**config.mk**
```make
export PLATFORM = ihp-sg13g2
export DESIGN_NAME = extensor_pipeline
export DESIGN_NICKNAME = d
export VERILOG_FILES = /design/src/rtl/extensor_pipeline.sv
export SDC_FILE = /design/constraint.sdc
export NUM_CORES = 1
export LEC_CHECK = 0
export BUFFER_PORTS_ARGS = -buffer_cell sg13g2_buf_2
export CORE_MARGIN = 22
export CORE_UTILIZATION = 35
export DETAILED_ROUTE_END_ITERATION = 12
export GPL_ROUTABILITY_DRIVEN = 0
export PLACE_DENSITY = 0.55
export SLEW_MARGIN = 10
export SYNTH_ARGS = -nofsm -noshare
export SYNTH_HDL_FRONTEND = slang
export SYNTH_SLANG_ARGS = --single-unit
export TNS_END_PERCENT = 5
```
**constraint.sdc**
```tcl
create_clock -name clock -period 1.49 [get_ports clock]
set_clock_uncertainty 0.15 [all_clocks]
set_input_delay 0.2235 -clock clock [delete_from_list [all_inputs] [get_ports clock]]
set_output_delay 0.2235 -clock clock [all_outputs]
set_load 0.1 [all_outputs]
```
**src/rtl/extensor_pipeline.sv**
```systemverilog
// Pipelined immediate extender: selects a field, sign/zero-extends it (or merges it
// under a latched high-order prefix) and queues the result in a small output FIFO.
module extensor_pipeline #(
    parameter int LARGURA_SAIDA = 32,
    parameter int LARGURA_1     = 17,
    parameter int LARGURA_2     = 22,
    parameter int LARGURA_IN    = 18,
    parameter int PROFUNDIDADE  = 2
) (
    input  logic                     clock,
    input  logic                     reset,
    input  logic [1:0]               selecao,
    input  logic                     sem_sinal,
    input  logic [LARGURA_1-1:0]     entrada_1,
    input  logic [LARGURA_2-1:0]     entrada_2,
    input  logic [LARGURA_IN-1:0]    entrada_in,
    input  logic                     entrada_valida,
    output logic                     entrada_pronta,
    output logic [LARGURA_SAIDA-1:0] saida,
    output logic                     saida_valida,
    input  logic                     saida_pronta,
    output logic                     prefixo_ativo
);

    localparam int PW = (PROFUNDIDADE > 1) ? $clog2(PROFUNDIDADE) : 1;
    localparam int CW = $clog2(PROFUNDIDADE + 1);
    localparam logic [CW-1:0] CHEIO  = CW'(PROFUNDIDADE);
    localparam logic [PW-1:0] ULTIMO = PW'(PROFUNDIDADE - 1);
    localparam int Z1 = LARGURA_SAIDA - LARGURA_1;
    localparam int Z2 = LARGURA_SAIDA - LARGURA_2;
    localparam int ZI = LARGURA_SAIDA - LARGURA_IN;

    logic [LARGURA_SAIDA-1:0] mem_q [PROFUNDIDADE];
    logic [PW-1:0]            wr_ptr_q, wr_ptr_d, rd_ptr_q, rd_ptr_d;
    logic [CW-1:0]            count_q, count_d;
    logic [LARGURA_2-1:0]     prefixo_q, prefixo_d;
    logic                     ativo_q, ativo_d;
    logic                     aceita, carga, push, pop;
    logic [LARGURA_SAIDA-1:0] prefixo_largo, resultado;

    function automatic logic [PW-1:0] avanca(input logic [PW-1:0] p);
        return (p == ULTIMO) ? '0 : p + PW'(1);
    endfunction

    // Ready depends only on reset and occupancy, so a full FIFO refuses a push even during a pop.
    assign entrada_pronta = reset && (count_q < CHEIO);
    assign saida_valida   = (count_q != '0);
    assign saida          = saida_valida ? mem_q[rd_ptr_q] : '0;
    assign prefixo_ativo  = ativo_q;

    always_comb begin
        prefixo_largo = {{Z2{1'b0}}, prefixo_q};
        resultado     = '0;
        case (selecao)
            2'b00: resultado = ativo_q ? ((prefixo_largo << LARGURA_1) | {{Z1{1'b0}}, entrada_1})
                                       : {{Z1{~sem_sinal & entrada_1[LARGURA_1-1]}}, entrada_1};
            2'b01: resultado = ativo_q ? ((prefixo_largo << LARGURA_2) | {{Z2{1'b0}}, entrada_2})
                                       : {{Z2{~sem_sinal & entrada_2[LARGURA_2-1]}}, entrada_2};
            2'b10: resultado = ativo_q ? ((prefixo_largo << LARGURA_IN) | {{ZI{1'b0}}, entrada_in})
                                       : {{ZI{~sem_sinal & entrada_in[LARGURA_IN-1]}}, entrada_in};
            default: resultado = '0;
        endcase
    end

    always_comb begin
        aceita    = entrada_valida && entrada_pronta;
        carga     = aceita && (selecao == 2'b11);
        push      = aceita && (selecao != 2'b11);
        pop       = saida_valida && saida_pronta;
        wr_ptr_d  = push ? avanca(wr_ptr_q) : wr_ptr_q;
        rd_ptr_d  = pop ? avanca(rd_ptr_q) : rd_ptr_q;
        count_d   = count_q;
        case ({push, pop})
            2'b10:   count_d = count_q + CW'(1);
            2'b01:   count_d = count_q - CW'(1);
            default: count_d = count_q;
        endcase
        prefixo_d = carga ? entrada_2 : prefixo_q;
        ativo_d   = carga ? 1'b1 : (push ? 1'b0 : ativo_q);
    end

    always_ff @(posedge clock) begin
        if (!reset) begin
            wr_ptr_q  <= '0;
            rd_ptr_q  <= '0;
            count_q   <= '0;
            prefixo_q <= '0;
            ativo_q   <= 1'b0;
        end else begin
            wr_ptr_q  <= wr_ptr_d;
            rd_ptr_q  <= rd_ptr_d;
            count_q   <= count_d;
            prefixo_q <= prefixo_d;
            ativo_q   <= ativo_d;
        end
    end

    // Storage needs no reset: entries are only visible while counted as occupied.
    always_ff @(posedge clock) begin
        if (push) mem_q[wr_ptr_q] <= resultado;
    end

endmodule

```
Word level (Yosys, flattened, before mapping)
Memories as Yosys holds them, arrays and structs flattened. A register that Yosys moved wholly into a read port is not among the register bits.
Index checks and enable logic that the tools add are counted.
W data, S select, Z words.
{ "op_classes": {"magnitude_cmp": 1, "muxes": 14, "eq_ne": 6, "n_reduce_logical": 9, "n_addsub": 4, "n_bitwise": 7} }
{ "op_table": {"columns": ["operator", "n"], "rows": [
  ["$mux W32", 4],
  ["$pmux W32 S3", 1],
  ["$or A32 B17 Y32", 1],
  ["$or A32 B18 Y32", 1],
  ["$or A32 B22 Y32", 1],
  ["$mux W1", 8],
  ["$eq A2 B2 Y1 const B", 3],
  ["$reduce_bool A2 Y1", 3],
  ["$logic_and A1 B1 Y1", 5],
  ["$eq A2 B1 Y1 const B", 2],
  ["$pmux W2 S2", 1],
  ["$and A1 B1 Y1", 3],
  ["$add A1 B1 Y1 const B", 2],
  ["$add A2 B1 Y2 const B", 1],
  ["$logic_not A2 Y1", 1],
  ["$lt A2 B2 Y1 const B", 1],
  ["$ne A2 B2 Y1 const B", 1],
  ["$sub A2 B1 Y2 const B", 1],
  ["$not A1 Y1", 1]
]} }
{ "word_totals": {"in_bits": 64, "mem_count": 1, "reg_bits": 20, "elab_cells": 47, "ramBits": 64, "out_inout_bits": 35} }
{ "mem_list": {"columns": ["memory", "depth", "word_bits", "read_ports", "rd_clocked_by_memory_dff", "wr", "line_no", "source"], "rows": [
  ["mem_q", 2, 32, 1, 1, 1, "33", "logic [LARGURA_SAIDA-1:0] mem_q [PROFUNDIDADE];"]
]} }

Longest topological paths before layout
Gate-level depths: netlist of run 1.
{ "depth": {"depth_word": 6, "depth_mapped": 9, "mapped_depth_nobuf": 5} }

Worst setup path after synthesis of run 1
Ideal clock, no wire load.
{ "synth_timing": {"kind": "register to output", "start": "register (tool-made name)", "end": "output saida[0]", "path_slack_ps": -20, "required_ps": 1117, "arrival_ps": 1136, "path_stages_with_launch": 5, "path_buffers": 2, "path_cell_list": "dfrbpq_1 > buf_1 > buf_1 > nand2_1 > a21oi_1"} }
{ "synth_lines": {"columns": ["item", "line_no", "source"], "rows": [
  ["end: declaration", "19", "output logic [LARGURA_SAIDA-1:0] saida,"]
]} }

==> impl.org, run 1 <==
** GRT
- Total global-route track usage :: 0.0736
- Pin count of the biggest net entering global routing :: 17
- The first global-routing pass estimated about 34 mm of wire.
- Via count of the first global-routing pass :: slightly below 5000
- The global routing stage identified its most utilized layer as Metal2.
- Number of antenna violations at the first check in global routing :: 0
- GR Layer Usage Metal4 :: 0.00129
- Total grt overflow :: 0
- Metal2 track demand over resource in global routing :: 0.178
- In the global route stage, Metal3 resource usage came out at 0.121.

** Setup path
- STA classifies the critical path endpoint as an output port.
- Max stage delay cell, worst path :: sg13g2_dfrbpq_2
- At the worst endpoint, the required time is 1.12 ns.
- Critical Path Start Type :: flop
- For this run, the slowest stage of the critical path takes approximately 0.26 ns.
- The worst setup path is of the reg -> out kind.
- Number of cells traversed by the worst register-to-register path :: 6
- Data on the critical path arrives at its endpoint at 1.10 ns.
- Crit-path max FO :: 7
- Cell with the most instances on the worst path :: sg13g2_buf_8
- The signal on the critical path passes through buf_8, buf_1, nand2b_1, a21oi_1, buf_8.

** Power
- Summed over all cells, the static leakage comes to about 840 nW.
- IR analysis of the VDD net gives a maximum drop of ~0.033 V.
- Sw Ratio :: 0.208
- The share of total power dissipated in sequential elements is 0.523.
- Cell internal power was estimated by the tool at approximately 5.7 mW.
- Of the total power, the clock network draws 0.332.
- Of the total power, combinational logic draws 0.145.
- Power spread over the standard cell area amounts to 577 mW/mm^2.
- In this run the power spent charging and discharging nets is about 1.5 mW.

** STA
- Of the available clock period, the critical path in the final layout requires 0.990.
- Post-layout min period :: between 1 and 1.5 ns
- Setup violations remaining at the end of the flow were counted as 0.
- The final hold violation count is 0.
- The max-fanout violation count is 1.
- Final Slew Violations :: 0
- Relative max-transition margin :: 0.873
- The worst path meets setup with about 0.015 ns of slack.
- Setup TNS :: 0 ns
- Setup repair after global routing missed its margin :: yes
- Timing would allow up to a little under 700 MHz.
- At the pin with the least slew margin, the transition time is between 0.3 and 0.4 ns.

** Final layout
- Nets@finish :: roughly 900
- Ratio of cells with drive above 1 in the final layout :: 0.216
- Leaving out fill and tap cells, the most frequent cells in the layout are 104 x sg13g2_nand2_1, 92 x sg13g2_o21ai_1, 85 x sg13g2_tiehi, 82 x sg13g2_dfrbpq_1, 81 x sg13g2_buf_2.
- From synthesis to final layout, the design area changed by 42.4%.
- Leaving out fill and tap cells, the most frequent cell in the layout is sg13g2_nand2_1.
- Antenna diodes :: 0
- Cell Count, Final, Fillers Out :: around 830
- Fill cells in the final layout number about 1400.

** Clock network
- Clock tree from TritonCTS :: built
- The number of clock buffers added by TritonCTS is 17.
- Worst-path clk slew :: roughly 0.03 ns
- Number of sinks driven by the clock tree :: 85
- The cell sitting at the root of the clock tree is a sg13g2_buf_8.
- Clock insertion delay at the later pin of the skew report :: approximately 0.30 ns
- Number of H-tree levels :: 4
- Clock buffer depth :: 2

** Logic synthesis
- The share of synthesized area in the top cell type comes to 0.477.
- Cell taking the most area after synthesis :: sg13g2_dfrbpq_1
- Library cells used by synthesis :: 28
- By area the synthesized netlist is led by sg13g2_dfrbpq_1 48%, sg13g2_o21ai_1 9.6%, sg13g2_nand2_1 8.6%, sg13g2_a21oi_1 8.0%, sg13g2_a22oi_1 6.0%.
- Sequential element share of the synthesized area :: 0.477
- For this run, the number of Yosys warnings is 1.
- After synthesis the netlist holds a flip-flop and latch count of 85.
- Synthesized area :: 0.00873 mm^2
- Counting every instance in the synthesized netlist gives between 500 and 600.
- After synthesis, the mean cell area works out to 15.2 um^2.

** Placed design
- The wire-length estimate of the detail-placed layout is about 18 mm.
- Dpl cells :: around 790
- Number of port buffers :: approximately 100
- Minimum setup slack after placement :: between 0.1 and 0.15 ns

** Floorplan
- Core ar. :: approximately 0.024 mm^2
- The floorplan step set the die height to 202 um.
- Pin placement for this block handled between 90 and 100 I/O pins.
- Row Count :: 41
- Starting Density :: 0.358
- Die outline area :: a little over 0.04 mm^2
- From left edge to right edge, the die measures about 200 um.
- Tap cell count :: 0

** Hold path
- In this run the worst hold path is classified as in -> reg.
- The worst hold path was traced through 3 stages.

** Drt
- Summed over all layers, the routed wires come to between 20 and 25 mm.
- Before antenna repair, the detailed router went through 4 iterations.
- The final route contains 4761 vias.
- Using the TritonRoute via totals, the vias-per-cell ratio works out to between 5 and 6.
- Dividing the detail-routed wire length by the instance count gives 26.9 um.
- Number of violations reported at the end of detailed-routing iteration 0 :: ~230
- The detail route stage leaves a number of antenna-violating nets equal to 0.
- DRC errors left :: 0

** Outcome
- The final reports fail on fanout limit.
- The run finished, with violations left.

** Job
- Max-cap violations in this run came to 0.
synthesized netlist by cell type:
library cell and count:
sg13g2_nor3_1 1, sg13g2_buf_2 10, sg13g2_nand2_1 104, sg13g2_nand2b_1 33, sg13g2_a21oi_1 77, sg13g2_and2_1 2, sg13g2_nor2_2 2, sg13g2_nor2_1 15
sg13g2_inv_2 1, sg13g2_tiehi 1, sg13g2_buf_4 14, sg13g2_nand4_1 2, sg13g2_or2_1 1, sg13g2_nor3_2 2, sg13g2_a221oi_1 5, sg13g2_o21ai_1 92
sg13g2_nand3b_1 1, sg13g2_a22oi_1 48, sg13g2_dfrbpq_1 85, sg13g2_nor2b_2 1, sg13g2_inv_1 26, sg13g2_nand2_2 1, sg13g2_buf_1 22, sg13g2_nor4_2 1
sg13g2_xor2_1 2, sg13g2_nor2b_1 4, sg13g2_mux2_1 16, sg13g2_buf_8 6
per-stage QoR:
step | util | instance area, um^2 | power, mW | hold WS, ns
2_1_floorplan | - | 9350 | 4.38 | 0.113
3_3_place_gp | 0.450 | 11000 | 4.72 | 0.122
3_5_place_dp | 0.450 | 11000 | 4.74 | 0.127
4_1_cts | 0.503 | 12300 | 7.20 | 0.0125
5_1_grt | 0.510 | 12400 | 7.46 | 0.0159
6_report | 0.510 | 12400 | 7.18 | 0.0419
repair_timing:
action                                  in CTS  in global routing
gates resized for setup                     41                 26
endpoints found under the setup margin      33                 31
setup buffers                                0                  2
hold endpoints to repair                    15                  0
pin swaps                                    4                  5
hold buffers                                15                  0
worst max-delay path, delay by kind of cell (launching register included):
family,cells,cell delay [ns]
buffers and inverters,3,0.35
AND/OR/NAND/NOR,1,0.09
flip-flops,1,0.26
AO/OA/AOI/OAI,1,0.12
routing by layer:
| layer | up-vias | wire [um] |
|---|---|---|
| Metal5 | - | 0 |
| Metal4 | 0 | 771 |
| Metal3 | 117 | 10100 |
| Metal2 | 2167 | 11600 |
| Metal1 | 2477 | - |
state kept, by name (all words and copies together), names as in the netlist, named ones only:
name	cells
rd_ptr_q	1
mem_q	64
prefixo_q	15
wr_ptr_q	1
prefixo_ativo	1
count_q	2
power by group through the flow:
stage,clock network [mW],logic [mW],registers (mW)
6_report,2.39,1.04,3.75
5_1_grt,2.53,1.14,3.78
4_1_cts,2.43,1.01,3.75
3_5_place_dp,0,0.955,3.78
3_3_place_gp,0,0.942,3.77
2_1_floorplan,0,0.640,3.73
layout make-up:
type	instances	area (um^2)	share of cell area
Clock buffer	17	749	0.0603
Clock inverter	11	59.9	0.00482
Inverter	27	149	0.0120
Multi-Input combinational cell	410	3950	0.318
Sequential cell	85	4170	0.335
Tie cell	85	617	0.0496
Timing Repair Buffer	199	2740	0.220
worst paths after layout:
check                        startpoint                      to  slack, ns
max reg2reg  prefixo_ativo$_SDFFE_PN0P_  mem_q[1][19]$_DFFE_PP_       0.17
min                      entrada_in[13]  mem_q[1][13]$_DFFE_PP_       0.04
min reg2reg      mem_q[1][11]$_DFFE_PP_  mem_q[1][11]$_DFFE_PP_       0.13
max                                flop               saida[19]       0.01
cells by family after synthesis:
logic type                after synthesis  share of synthesized area
AOI/OAI and AO/OA                     222                      0.244
muxes                                  16                     0.0333
xor gates and xnor gates                2                    0.00333
and+or+nand+nor                       170                      0.157
DFF                                    85                      0.477
other                                   1                   0.000831
buffers and inverters                  79                     0.0852
Power figures use the tool's default switching activity.
==> run 2: changes to the inputs <==
CORE_UTILIZATION = 40   (was 35)
PLACE_DENSITY = 0.61   (was 0.55)
==> impl.org, run 2 (synthesized netlist as in run 1, its figures left out) <==
** Floorplan
- I/O pins :: 99 (unchanged)
- Tap cell count :: 0 (unchanged)
- Row Count :: 38 (was 41)
- Starting Density :: 0.413 (was 0.358)
- The placeable core region was 0.0212 mm^2 (was 0.0244 mm^2).
- Height of the chip :: 192 um (was 202 um)
- The floorplan die width was 192 um (was 202 um).
- The floorplan die area was 0.0368 mm^2 (was 0.0408 mm^2).

** Setup path
- Classification of the worst setup path :: reg -> out (unchanged)
- Critical Path AT :: 1.13 ns (was 1.10 ns)
- The biggest fanout along the worst timing path is 8 (was 7).
- Crit. End Element :: output port (unchanged)
- Required arrival time at the worst endpoint :: 1.12 ns (about the same)
- Critical Path Start Type :: flop (unchanged)

** Drt
- The total iterations of the first detailed-routing run was 4 (unchanged).
- The routed via count is 4642 (was 4761).
- Mean number of vias per cell :: 5.63 (was 5.71)
- The total DRC errors in the routed layout was 0 (unchanged).
- The post-detailed-routing wire length was 21.5 mm (was 22.5 mm).
- Post-DR wirelength/cell :: 26.1 um (was 26.9 um)
- The DRC marker count from the first detailed-route iteration came to 256 (was 232).
- The final antenna-violating net count came to 0 (unchanged).

** Clock network
- Worst-path clk slew :: 0.03 ns (about the same)
- The number of H-tree levels came to 4 (unchanged).
- The CTS root buffer is sg13g2_buf_8 (unchanged).
- Clock buffer depth :: 2 (unchanged)
- Number of CTS-inserted buffers :: 17 (unchanged)
- Clock insertion delay at the later pin of the skew report :: 0.30 ns (about the same)
- Number of sinks driven by the clock tree :: 85 (unchanged)
- Setup Fix Bufs, Post-CTS :: 0 (unchanged)
- Clock tree from TritonCTS :: built (unchanged)

** Placed design
- Placed cell areas :: 0.0110 mm^2 (about the same)
- The count of port buffers added during placement was 98 (unchanged).
- The placed wire-length estimate after detailed placement came to 17.6 mm (was 18.4 mm).

** STA
- Fin worst setup slack :: -0.0109 ns (was 0.0149 ns)
- The portion of the clock cycle consumed by the worst path in the final layout was 1.01 (was 0.990).
- Setup TNS :: -0.0109 ns (was 0 ns)
- Post-layout min period :: 1.50 ns (was 1.48 ns)
- The upper clock frequency limit came to 666 MHz (was 678 MHz).
- The number of slew-limit violations in the final report is 0 (unchanged).
- Least-Margin Pin Slew :: 0.307 ns (was 0.319 ns)
- Setup repair after global routing missed its margin: yes (unchanged).
- Pins over their fanout limit :: 1 (unchanged)
- The final hold violation count is 0 (unchanged).
- Final setup violating endpoints :: 1 (was 0)
- The worst relative slew slack is 0.878 (was 0.873).

** GRT
- The remaining global-route overflow was 0 (unchanged).
- First-pass GRT wire length :: 32.7 mm (was 33.7 mm)
- Total global-route track usage :: 0.0792 (was 0.0736)
- The number of antenna violations at the first check in global routing is 0 (unchanged).
- Pin count of the biggest net entering global routing :: 17 (unchanged)
- The number of global-route vias before repair came to 4859 (was 4854).

** Outcome
- Failing checks: fanout limit, setup timing (was fanout limit).
- Run status: finished with violations (unchanged).

** Hold path
- Worst min-delay path class :: in -> reg (unchanged)

** Final layout
- The layout overhead on the synthesized area was 41.6% (was 42.4%).
- The number of nets in the layout is 880 (was 889).
- Antenna diodes :: 0 (unchanged)
- Commonest non-fill, non-tap cells in the layout: 104 x sg13g2_nand2_1, 92 x sg13g2_o21ai_1, 85 x sg13g2_tiehi, 83 x sg13g2_dfrbpq_1, 75 x sg13g2_buf_2 (was 104 x sg13g2_nand2_1, 92 x sg13g2_o21ai_1, 85 x sg13g2_tiehi, 82 x sg13g2_dfrbpq_1, 81 x sg13g2_buf_2).
- The area of all placed cells without fillers was 0.0124 mm^2 (about the same).
- The fraction of final layout cells sized beyond drive strength 1 came to 0.207 (was 0.216).
- Registers with the highest flip-flop counts: mem_q (64), prefixo_q (15), count_q (2) (unchanged).
- The fraction of the core area covered by cells at the end of the flow was 0.584 (was 0.510).
- Commonest non-fill, non-tap cell in the layout :: sg13g2_nand2_1 (unchanged)
- The top register by number of flip-flops was mem_q (unchanged).
- The number of flip-flops in the largest register is 64 (unchanged).

** Power
- Areal power density over the cells :: 579 mW/mm^2 (was 577 mW/mm^2)
- The worst-case vdd ir drop was 0.00953 V (was 0.0333 V).
- Leakage power of the design :: 654 nW (was 839 nW)

** Job
- Total of max-cap violations :: 0 (unchanged)
## run 2: cell count changes in the layout (fill, tap and decap cells not counted), sizes merged
| cell | change |
|---|---|
| buf | -9 |
## run 2: final cells by class
type | instances | area (um^2)
Clock buffer | 17 | 749
Clock inverter | 11 | 59.9
Inverter | 27 | 149
Fill cell | 1146 | 8800
Timing Repair Buffer | 190 | 2660
Multi-Input combinational cell | 410 | 3960
Sequential cell | 85 | 4170
Tie cell | 85 | 617
## run 2: final timing paths
check	cells after the start	from	slack [ns]	to
setup / recovery	6	flop	-0.01	saida[25]
hold / removal	3	reset	0.05	count_q[1]$_SDFFE_PN0P_
setup reg to reg	6	prefixo_ativo$_SDFFE_PN0P_	0.18	mem_q[1][28]$_DFFE_PP_
hold reg to reg	2	mem_q[1][15]$_DFFE_PP_	0.13	mem_q[1][15]$_DFFE_PP_
## run 2: through the flow
stage,setup WS [ns],instances,power (mW),hold slack [ns]
detailed placement,0.108,782,4.73,0.126
finish,-0.0109,825,7.16,0.0465
CTS,-0.0556,825,7.18,0.0257
floorplan,-0.0197,659,4.38,0.113
global route,-0.122,825,7.41,0.0161
global placement,0.141,782,4.71,0.125
## run 2: layer usage
layer | GRT usage | share of wire | wire (um) | vias up
Metal5 | 0 | 0 | 0 | -
Metal4 | 0 | 0.035 | 749 | 0
Metal3 | 0.128 | 0.43 | 9370 | 90
Metal2 | 0.197 | 0.53 | 11400 | 2093
Metal1 | - | - | - | 2459
## run 2: critical path, cell delays in order, from the launching register on
cell,delay (ns)
sg13g2_dfrbpq_2,0.22
sg13g2_buf_8,0.10
sg13g2_buf_8,0.08
sg13g2_buf_8,0.08
sg13g2_nand2b_1,0.09
sg13g2_a21oi_2,0.12
sg13g2_buf_16,0.12
## run 2: report_power, final
part           switching (mW)  internal [mW]
Clock                   0.739           1.63
Combinational           0.605          0.434
Sequential              0.137           3.61
Total                    1.48           5.68
## run 2: timing repair
item / 4_1_cts / 5_1_grt
gates resized for setup: 39 / 18
hold buffers: 15 / 0
endpoints found under the hold margin: 15 / 0
pin swaps: 4 / 9
endpoints found under the setup margin: 29 / 31
